$ cat src/rtl/snoop_bus_if.sv
// Bus-side signal bundle between the processors' MESI controllers and the snoop bus controller.
// The slave modport is the controller's view; master is the processor/cache view.
interface snoop_bus_if #(
    parameter int NPROC  = 3,
    parameter int ADDR_W = 3,
    parameter int DATA_W = 3
);
    logic [NPROC-1:0]        req;
    logic [2*NPROC-1:0]      req_op;
    logic [ADDR_W*NPROC-1:0] req_addr;
    logic [NPROC-1:0]        snoop_hit;
    logic [NPROC-1:0]        snoop_dirty;
    logic [DATA_W*NPROC-1:0] wb_data;
    logic [NPROC-1:0]        grant;
    logic                    bus_valid;
    logic [1:0]              bus_op;
    logic [ADDR_W-1:0]       bus_addr;
    logic [1:0]              bus_src;
    logic [NPROC-1:0]        done;
    logic [DATA_W-1:0]       resp_data;
    logic                    resp_shared;

    modport slave (
        input  req, req_op, req_addr, snoop_hit, snoop_dirty, wb_data,
        output grant, bus_valid, bus_op, bus_addr, bus_src, done, resp_data, resp_shared
    );

    modport master (
        output req, req_op, req_addr, snoop_hit, snoop_dirty, wb_data,
        input  grant, bus_valid, bus_op, bus_addr, bus_src, done, resp_data, resp_shared
    );
endinterface

$ cat src/rtl/snoop_bus.sv
// Shared snooping-bus controller: round-robin arbitration, snoop broadcast, owner
// write-back into a small main memory, and line/shared-flag return to the requester.
module snoop_bus #(
    parameter int NPROC   = 3,
    parameter int ADDR_W  = 3,
    parameter int DATA_W  = 3,
    parameter int MEM_LAT = 2
) (
    input  logic       clock,
    input  logic       reset_n,
    snoop_bus_if.slave bus
);
    localparam int SRC_W = 2;
    localparam int CNT_W = $clog2(MEM_LAT + 1);
    localparam int DEPTH = 2 ** ADDR_W;

    localparam logic [1:0] OP_RD  = 2'b00;
    localparam logic [1:0] OP_INV = 2'b10;

    typedef enum logic [2:0] {IDLE, BCAST, WB, MEM, DONE} state_t;

    state_t             r_state, w_state_nxt;
    logic [SRC_W-1:0]   r_src, r_last, r_owner;
    logic [1:0]         r_op;
    logic [ADDR_W-1:0]  r_addr;
    logic               r_shared;
    logic [CNT_W-1:0]   r_cnt;
    logic [DATA_W-1:0]  r_mem [DEPTH];

    logic [NPROC-1:0]   r_grant, r_done;
    logic               r_bus_valid, r_resp_shared;
    logic [1:0]         r_bus_op;
    logic [ADDR_W-1:0]  r_bus_addr;
    logic [SRC_W-1:0]   r_bus_src;
    logic [DATA_W-1:0]  r_resp_data;

    logic               w_any, w_found, w_mem_last;
    int unsigned        w_idx;
    logic [SRC_W-1:0]   w_sel, w_owner, w_src_nxt;
    logic [1:0]         w_sel_op, w_op_nxt;
    logic [ADDR_W-1:0]  w_addr_nxt;
    logic [NPROC-1:0]   w_hit_m, w_dirty_m, w_onehot_nxt;

    // Grant is one-hot on the requester, so it doubles as the self-snoop mask.
    assign w_hit_m    = bus.snoop_hit & ~r_grant;
    assign w_dirty_m  = bus.snoop_dirty & ~r_grant;
    assign w_mem_last = (r_state == MEM) && (r_cnt == '0);

    always_comb begin
        w_any = 1'b0;
        w_sel = r_last;
        w_idx = 0;
        for (int unsigned k = 1; k <= NPROC; k++) begin
            w_idx = (32'(r_last) + k) % NPROC;
            if (!w_any && bus.req[w_idx]) begin
                w_any = 1'b1;
                w_sel = SRC_W'(w_idx);
            end
        end
        w_sel_op = bus.req_op[2*w_sel +: 2];

        w_found = 1'b0;
        w_owner = '0;
        for (int unsigned i = 0; i < NPROC; i++) begin
            if (!w_found && w_dirty_m[i]) begin
                w_found = 1'b1;
                w_owner = SRC_W'(i);
            end
        end
    end

    always_comb begin
        w_state_nxt = r_state;
        w_src_nxt   = r_src;
        w_op_nxt    = r_op;
        w_addr_nxt  = r_addr;
        case (r_state)
            IDLE: begin
                if (w_any) begin
                    w_state_nxt = BCAST;
                    w_src_nxt   = w_sel;
                    w_op_nxt    = w_sel_op[1] ? OP_INV : w_sel_op;
                    w_addr_nxt  = bus.req_addr[ADDR_W*w_sel +: ADDR_W];
                end
            end
            BCAST: begin
                if (r_op == OP_INV)  w_state_nxt = DONE;
                else if (w_found)    w_state_nxt = WB;
                else                 w_state_nxt = MEM;
            end
            WB:      w_state_nxt = MEM;
            MEM:     if (r_cnt == '0) w_state_nxt = DONE;
            DONE:    w_state_nxt = IDLE;
            default: w_state_nxt = IDLE;
        endcase
        w_onehot_nxt = NPROC'(1) << w_src_nxt;
    end

    always_ff @(posedge clock) begin
        if (!reset_n) begin
            r_state       <= IDLE;
            r_last        <= SRC_W'(NPROC - 1);
            r_src         <= '0;
            r_op          <= '0;
            r_addr        <= '0;
            r_owner       <= '0;
            r_shared      <= 1'b0;
            r_cnt         <= '0;
            r_grant       <= '0;
            r_bus_valid   <= 1'b0;
            r_bus_op      <= '0;
            r_bus_addr    <= '0;
            r_bus_src     <= '0;
            r_done        <= '0;
            r_resp_data   <= '0;
            r_resp_shared <= 1'b0;
            for (int unsigned i = 0; i < DEPTH; i++) r_mem[i] <= '0;
        end else begin
            r_state <= w_state_nxt;
            r_src   <= w_src_nxt;
            r_op    <= w_op_nxt;
            r_addr  <= w_addr_nxt;
            if (r_state == IDLE && w_any) r_last <= w_sel;
            if (r_state == BCAST) begin
                r_shared <= |w_hit_m;
                r_owner  <= w_owner;
                r_cnt    <= CNT_W'(MEM_LAT - 1);
            end
            if (r_state == MEM && r_cnt != '0) r_cnt <= r_cnt - 1'b1;
            if (r_state == WB) r_mem[r_addr] <= bus.wb_data[r_owner*DATA_W +: DATA_W];

            r_grant       <= (w_state_nxt == IDLE)  ? '0 : w_onehot_nxt;
            r_bus_valid   <= (w_state_nxt == BCAST);
            r_bus_op      <= (w_state_nxt == BCAST) ? w_op_nxt   : '0;
            r_bus_addr    <= (w_state_nxt == BCAST) ? w_addr_nxt : '0;
            r_bus_src     <= (w_state_nxt == BCAST) ? w_src_nxt  : '0;
            r_done        <= (w_state_nxt == DONE)  ? w_onehot_nxt : '0;
            r_resp_data   <= w_mem_last ? r_mem[r_addr] : '0;
            r_resp_shared <= w_mem_last && (r_op == OP_RD) && r_shared;
        end
    end

    assign bus.grant       = r_grant;
    assign bus.bus_valid   = r_bus_valid;
    assign bus.bus_op      = r_bus_op;
    assign bus.bus_addr    = r_bus_addr;
    assign bus.bus_src     = r_bus_src;
    assign bus.done        = r_done;
    assign bus.resp_data   = r_resp_data;
    assign bus.resp_shared = r_resp_shared;
endmodule
$ cat src/flat_wrapper.sv
// flat-port wrapper written by rule: the top's interface ports become plain ports
module snoop_bus_flat 
#(
    parameter int NPROC   = 3,
    parameter int ADDR_W  = 3,
    parameter int DATA_W  = 3,
    parameter int MEM_LAT = 2
)
  (clock, reset_n, bus_req, bus_req_op, bus_req_addr, bus_snoop_hit, bus_snoop_dirty, bus_wb_data, bus_grant, bus_bus_valid, bus_bus_op, bus_bus_addr, bus_bus_src, bus_done, bus_resp_data, bus_resp_shared);
  snoop_bus_if #(.NPROC(NPROC), .ADDR_W(ADDR_W), .DATA_W(DATA_W)) bus_i ();
  input  logic clock;
  input  logic reset_n;
  input wire logic [$bits(bus_i.req)-1:0] bus_req;
  input wire logic [$bits(bus_i.req_op)-1:0] bus_req_op;
  input wire logic [$bits(bus_i.req_addr)-1:0] bus_req_addr;
  input wire logic [$bits(bus_i.snoop_hit)-1:0] bus_snoop_hit;
  input wire logic [$bits(bus_i.snoop_dirty)-1:0] bus_snoop_dirty;
  input wire logic [$bits(bus_i.wb_data)-1:0] bus_wb_data;
  output wire logic [$bits(bus_i.grant)-1:0] bus_grant;
  output wire logic [$bits(bus_i.bus_valid)-1:0] bus_bus_valid;
  output wire logic [$bits(bus_i.bus_op)-1:0] bus_bus_op;
  output wire logic [$bits(bus_i.bus_addr)-1:0] bus_bus_addr;
  output wire logic [$bits(bus_i.bus_src)-1:0] bus_bus_src;
  output wire logic [$bits(bus_i.done)-1:0] bus_done;
  output wire logic [$bits(bus_i.resp_data)-1:0] bus_resp_data;
  output wire logic [$bits(bus_i.resp_shared)-1:0] bus_resp_shared;
  assign bus_i.req = bus_req;
  assign bus_i.req_op = bus_req_op;
  assign bus_i.req_addr = bus_req_addr;
  assign bus_i.snoop_hit = bus_snoop_hit;
  assign bus_i.snoop_dirty = bus_snoop_dirty;
  assign bus_i.wb_data = bus_wb_data;
  assign bus_grant = bus_i.grant;
  assign bus_bus_valid = bus_i.bus_valid;
  assign bus_bus_op = bus_i.bus_op;
  assign bus_bus_addr = bus_i.bus_addr;
  assign bus_bus_src = bus_i.bus_src;
  assign bus_done = bus_i.done;
  assign bus_resp_data = bus_i.resp_data;
  assign bus_resp_shared = bus_i.resp_shared;
  snoop_bus #(.NPROC(NPROC), .ADDR_W(ADDR_W), .DATA_W(DATA_W), .MEM_LAT(MEM_LAT)) u_core (.clock(clock), .reset_n(reset_n), .bus(bus_i));
endmodule
$ cat config.mk
export PLATFORM = asap7
export DESIGN_NAME = snoop_bus_flat
export DESIGN_NICKNAME = d
export VERILOG_FILES = /design/src/rtl/snoop_bus_if.sv /design/src/rtl/snoop_bus.sv /design/src/flat_wrapper.sv
export SDC_FILE = /design/constraint.sdc
export NUM_CORES = 1
export LEC_CHECK = 0
export ABC_AREA = 1
export BUFFER_PORTS_ARGS = -buffer_cell BUFx2_ASAP7_75t_R
export CORE_MARGIN = 2.5
export CORE_UTILIZATION = 51
export CORNER = BC
export CTS_BUF_LIST = BUFx8_ASAP7_75t_R
export DETAILED_ROUTE_END_ITERATION = 7
export PLACE_DENSITY_LB_ADDON = 0.2
export SETUP_SLACK_MARGIN = 30.0
export SLEW_MARGIN = 40
export SYNTH_ARGS = -nofsm -noshare
export SYNTH_HDL_FRONTEND = slang
export SYNTH_SLANG_ARGS = --single-unit
$ cat constraint.sdc
# times in ps, capacitances in fF
create_clock -name clock -period 465 [get_ports clock]
set_input_delay 0 -clock clock [delete_from_list [all_inputs] [get_ports clock]]
set_output_delay 0 -clock clock [all_outputs]
set_load 5 [all_outputs]
==> out/metrics.csv, run 1 <==
stage,metric,value,unit
status,outcome,"complete, no violations",
critical_path,critical_path.endpoint,u_core.r_op[0]$_SDFF_PN0_,
timing,grt_setup_unrepaired,false,
cells_and_area,area_delta_synth_final,19.6,%
drt,ant_nets,0,
cts,cts_tree,built,
drt,wirelength,879,µm
cts,cts-root-buf,BUFx8,
timing,relSlewSlack,61.9,%
drt,vias_per_cell,6.24,
cells_and_area,multi_input_area,22.8,µm²
cts,clockBufferDepth,2,
floorplan,core_area,82.8,µm²
drt,drt_iter0_markers,53,
synth,synth_area_leaders,"DFFHQNx1 38%, INVx1 7.3%, AO32x1 6.5%",
grt,grt_max_degree,17,
synth,synthTopCellsByCount,"75 x INVx1, 59 x DFFHQNx1, 31 x NAND2x1, 25 x AO32x1, 24 x OA21x2",
power,p_leak,32.3,nW
cells_and_area,utilization,64.6,%
floorplan,die_y,14.4,µm
timing,setup_viol,0,
cts,cts_setup_buffers,0,
synth,synth_top_area_share,38.5,%
job,drv_cap,0,
critical_path,startpoint,u_core.r_last[1]$_SDFFE_PN1P_,
cts,htreeDepth,3,
critical_path,cp.arrival,345,ps
timing,max_freq,3.19,GHz
placement,gp_congestion,0.525,
grt,grt_pass1_vias,3199,
cts,clk_latency,39,ps
synth,netlist_area,44.7,µm²
floorplan,rows,33,
timing,post-route-period-util,67.4,%
floorplan,initial_core_util,54.0,%
timing,finalHoldViolations,0,
synth,ys.flop_type,DFFHQNx1,
critical_path,reg2reg_slack,152,ps
timing,tns,0,ps
drt,dr.pass1.iters,4,
cells_and_area,diodes,0,
grt,grt_usage,5.23,%
power,cellPowerDensity,19900,mW/mm²
synth,syn-mean-instance-area,0.122,µm²
drt,routedWlPerCell,1.71,µm
placement,port-buffer-count,52,
synth,synth_area_leader_cell,DFFHQNx1,
timing,worst_slew_pin_slew,122,ps
drt,num_vias,3208,
grt,grt_pass1_wl,1440,µm
synth,synth-seq-cells,59,
synth,synth-seq-area-share,38.5,%
critical_path,cp_max_fo,11,
critical_path,r2r_start,u_core.r_last[1]$_SDFFE_PN1P_,
floorplan,die_area,206,µm²
critical_path,crit_type,reg -> reg,
cells_and_area,ff_latch_area,17.2,µm²
timing,fin_worst_skew,2.04,ps
timing,period_minus_slack,313,ps
timing,final_max_slew_viol_count,0,
critical_path,reg2reg_depth,13,
critical_path,end_kind,register,
hold_path,min_path_type,in -> reg,
synth,ys_warn_count,1,
synth,async_reset_ff_share,0,%
synth,synth_cell_type_count,32,
synth,synthCells,366,
synth,synth.most_common_cell,INVx1,
cells_and_area,fin_nets,478,
critical_path,startpoint_type,register,
synth,synthesis.nets,401,
grt,grt-ovfl-total,0,
cts,post_cts_resized,0,
cts,path_clk_slew,11,ps
cells_and_area,n_fill_cell,468,
cts,cts-buffers-inserted,9,
cells_and_area,drive_gt1_share,33.7,%
cts,cts.sinks,59,
critical_path,required,497,ps
critical_path,regToRegEndpoint,u_core.r_op[0]$_SDFF_PN0_,
floorplan,ioPinCount,53,
drt,drc,0,
floorplan,die_w,14.4,µm
placement,hpwl,684,µm
power,ir_drop,4900,µV
state kept, by name, indices dropped and copies added, names as in the netlist:
| name | flops |
|---|---|
| u_core.r_cnt | 2 |
| u_core.r_state | 3 |
| u_core.bus.bus_valid | 1 |
| u_core.r_op | 2 |
| u_core.r_src | 2 |
| u_core.r_mem | 24 |
| u_core.bus.bus_src | 2 |
| u_core.r_owner | 2 |
| u_core.bus.bus_op | 2 |
| u_core.r_addr | 3 |
| u_core.bus.resp_data | 3 |
| u_core.bus.bus_addr | 3 |
| u_core.bus.done | 3 |
| u_core.r_last | 2 |
| u_core.r_shared | 1 |
| u_core.bus.resp_shared | 1 |
| u_core.bus.grant | 3 |
power by group:
group | internal [W] | switching, W
clock | 0.000111 | 0.0000766
sequential | 0.000272 | 0.0000389
combinational | 0.000215 | 0.000350
total | 0.000597 | 0.000465
through the flow:
stage | hold WS [ps] | cell area, µm² | std cells | setup slack, ps | total power, W
2_1_floorplan | 6.95 | 44.7 | 366 | 218 | 0.000805
3_3_place_gp | 22.7 | 49.3 | 471 | 169 | 0.000848
3_5_place_dp | 22.9 | 49.3 | 471 | 163 | 0.000852
4_1_cts | 0.303 | 53.5 | 514 | 153 | 0.00106
5_1_grt | 1.92 | 53.5 | 514 | 143 | 0.00110
6_report | 1.57 | 53.5 | 514 | 152 | 0.00106
worst max-delay path, stage by stage, from the launching register on:
cell and delay, ps:
DFFHQNx1 68, XOR2x1 38, NOR2x2 18, INVx1 13
NAND2x2 16, NOR2x1 14, NAND2x1 11, NAND2x1 9
OAI21x1 33, AND3x1 31, NOR2x2 9, BUFx2 18
OAI21x1 10, BUFx2 14
logic make-up (layout without fill, tap and decap cells):
family,Yosys count,after routing,share of synthesized area [%]
AO/OA/AOI/OAI,114,114,27.9
XOR/XNOR,1,1,0.391
buffers and inverters,92,174,10.6
flip-flops,59,59,38.5
AND/OR/NAND/NOR,100,100,22.6
final cells by class:
cell class	count	area share (%)
Clock buffer	11	3.60
Clock inverter	5	0.627
Tap cell	66	3.60
Multi-Input combinational cell	215	42.6
Sequential cell	59	32.2
Inverter	79	6.68
Timing Repair Buffer	79	10.8
cells in the final DEF, fill, tap and decap left out, types with 2 or more instances in the layout:
cell	instances
INVx2	3
AOI21x1	22
NOR2x2	6
OA211x2	4
BUFx8	11
AND2x2	16
INVx3	2
BUFx2	79
NOR3x1	2
AO22x1	5
INVx1	76
OR4x1	2
AND3x1	9
OAI21x1	8
INVx4	3
NOR2x1	20
AO21x1	23
OA21x2	24
DFFHQNx1	59
AO32x1	25
NAND3x1	7
NAND2x1	31
what timing repair did:
action / 4_1_cts / 5_1_grt
endpoints found under the setup margin: 0 / 0
hold buffers: 27 / 0
hold endpoints to repair: 23 / 0
routing by layer:
layer	track usage, %	vias to the layer above	wire [µm]
M1	-	1370	-
M7	0	-	0
M4	2.59	55	84
M3	10.2	148	418
M2	9.66	1635	301
M5	3.23	0	74
M6	0	0	0
how the worst min path moves through the flow:
| stage | from | cells after the start | slack (ps) | endpoint |
|---|---|---|---|---|
| final | bus_req_addr[7] | 5 | 2 | u_core.r_addr[1]$_SDFF_PN0_ |
| after global routing | bus_req_addr[7] | 5 | 2 | u_core.r_addr[1]$_SDFF_PN0_ |
| after CTS | bus_req_addr[7] | 5 | 0.3 | u_core.r_addr[1]$_SDFF_PN0_ |
| after detailed placement | bus_snoop_dirty[0] | 3 | 23 | u_core.r_owner[0]$_SDFFE_PN0P_ |
| after global placement | bus_snoop_dirty[0] | 3 | 23 | u_core.r_owner[0]$_SDFFE_PN0P_ |
| after floorplan | reset_n | 1 | 7 | u_core.bus.bus_valid$_SDFF_PN0_ |
Power figures use the tool's default switching activity.
==> run 2, diff against run 1 <==
Clock period 465 ps to 280 ps, I/O delays scaled along.
==> run 2 against run 1 <==
The flow now finishes with violations (hold timing). Count of clock-buffer cells in the layout unchanged. Hold slack worse by 1.9 ps. Register-to-register slack got worse by 120 ps. Die area did not move. First-iteration DRC count is 5.7% higher. Clock skew about the same. Flip-flop and latch count stayed put. Non-clock buffer count up 22. Power grew 78%. Global-route usage rose by 0.13 points. Clock power up 59%. Largest cell class unchanged. Highest routed layer unchanged.
==> out/metrics.csv, run 2 (synthesized netlist as in run 1, its figures left out) <==
stage,metric,value,unit
status,outcome,finished with violations,
status,violations,hold timing,
critical_path,cp_max_fo,8,
cells_and_area,utilization,67.5,%
cells_and_area,largest_register,u_core.r_mem,
cells_and_area,n_fill_cell,405,
critical_path,regToRegEndpoint,u_core.bus.bus_addr[1]$_SDFF_PN0_,
placement,port-buffer-count,52,
hold_path,min-delay-start,bus_req_op[3],
critical_path,startpoint_type,register,
floorplan,initial_core_util,54.0,%
drt,num_vias,3371,
timing,setup_viol,0,
hold_path,min_path_type,in -> reg,
power,p_leak,34.8,nW
cells_and_area,mostFrequentLayoutCells,"77 x BUFx2, 72 x INVx1, 58 x DFFHQNx1, 29 x NAND2x1, 25 x AO32x1",
timing,period_minus_slack,246,ps
job,drv_cap,0,
drt,routedWlPerCell,1.70,µm
floorplan,rows,33,
cells_and_area,largest_reg_flops,24,
drt,dr.pass1.iters,3,
power,cellPowerDensity,33800,mW/mm²
grt,grt_max_degree,17,
drt,drt_iter0_markers,56,
timing,finalHoldViolations,1,
floorplan,die_area,206,µm²
critical_path,r2r_start,u_core.r_last[1]$_SDFFE_PN1P_,
cts,path_clk_slew,10,ps
cells_and_area,area_delta_synth_final,25.0,%
cells_and_area,fin_nets,500,
cells_and_area,drive_gt1_share,39.1,%
critical_path,cp.arrival,272,ps
timing,relSlewSlack,62.3,%
placement,hpwl,688,µm
placement,placed_area,49.8,µm²
floorplan,core_area,82.8,µm²
cts,clockBufferDepth,2,
drt,vias_per_cell,6.31,
critical_path,reg2reg_depth,14,
power,ir_drop,8400,µV
floorplan,die_w,14.4,µm
cts,cts_tree,built,
cells_and_area,multi_input_area,23.1,µm²
grt,grt-ovfl-total,0,
grt,grt_pass1_vias,3273,
cts,clk_latency,40,ps
floorplan,ioPinCount,53,
drt,wirelength,906,µm
timing,tns,0,ps
timing,holdWs,-0.314,ps
cells_and_area,layout_commonest_cell,BUFx2,
placement,gp_congestion,0.525,
timing,worst_slew_pin_slew,121,ps
drt,ant_nets,0,
cts,cts-root-buf,BUFx8,
cells_and_area,ff_latch_area,17.2,µm²
cts,cts.sinks,59,
timing,max_freq,4.07,GHz
cells_and_area,fin_area,55.9,µm²
critical_path,end_kind,register,
timing,post-route-period-util,87.8,%
cts,htreeDepth,3,
timing,fin_worst_skew,2.07,ps
timing,grt_setup_unrepaired,true,
floorplan,die_y,14.4,µm
grt,grt_usage,5.35,%
power,p_total,0.00189,W
grt,grt_pass1_wl,1460,µm
timing,final_max_slew_viol_count,0,
critical_path,reg2reg_slack,34,ps
drt,drc,0,
critical_path,startpoint,u_core.r_last[1]$_SDFFE_PN1P_,
cells_and_area,diodes,0,
critical_path,required,307,ps
hold_path,min_to,u_core.bus.bus_op[0]$_SDFF_PN0_,
critical_path,crit_type,reg -> reg,
hold_path,hold_depth,6,
cts,cts-buffers-inserted,9,
## run 2: cell count changes in the layout (fill, tap and decap cells not counted), sizes merged
cell | previous run | this run
INV | 84 | 82
BUF | 90 | 112
## run 2: per-stage QoR
stage / std cells / setup slack, ps / hold slack [ps]
2_1_floorplan: 366 / 32.7 / 6.95
3_3_place_gp: 477 / 19.6 / 22.7
3_5_place_dp: 477 / 16.1 / 23.0
4_1_cts: 525 / 30.0 / 0.289
5_1_grt: 534 / 26.1 / 0.194
6_report: 534 / 34.2 / -0.314
## run 2: worst max path at each step
stage               cells past startpoint  slack (ps)                                 to
floorplan                              13          33          u_core.r_op[0]$_SDFF_PN0_
global placement                       13          20          u_core.r_op[0]$_SDFF_PN0_
detailed placement                     13          16          u_core.r_op[0]$_SDFF_PN0_
CTS                                    14          30          u_core.r_op[0]$_SDFF_PN0_
global route                           14          26  u_core.bus.bus_addr[1]$_SDFF_PN0_
finish                                 14          34  u_core.bus.bus_addr[1]$_SDFF_PN0_
## run 2: critical path: stages, from the launching register on
cell      delay [ps]
DFFHQNx1          46
BUFx3             21
INVx4              9
NAND3x1            8
NAND2x1           16
INVx2             10
NAND2x2           14
BUFx3             16
OAI21x1            7
NOR2x1            10
OAI21x1           11
BUFx6f            18
BUFx4f            15
AO21x2            21
AOI21x1            9
## run 2: where the power goes
group / internal, W / switching (W)
clock network: 0.000180 / 0.000117
logic: 0.000458 / 0.000631
registers: 0.000452 / 0.0000489
total: 0.00109 / 0.000797
## run 2: layout make-up
type	count	area share, %
clock inverter	3	0.339
inverter	79	6.55
tap	66	3.44
sequential	59	30.8
timing repair buffer	101	14.1
clock buffer	11	3.44
multi-input combinational	215	41.3
## run 2: layer usage
layer	vias to the layer above	GRT usage (%)	wire length [µm]
M1	1411	-	-
M2	1768	9.48	300
M3	147	11.1	459
M4	45	2.89	84
M5	0	2.61	61
M6	0	0	0
M7	-	0	0
## run 2: timing repair
item	4_1_cts	5_1_grt
endpoints found under the setup margin	11	15
gates resized for setup	4	13
hold endpoints to repair	21	0
setup buffers	9	9
hold buffers	25	0
pin swaps	3	11
cloned	0	0
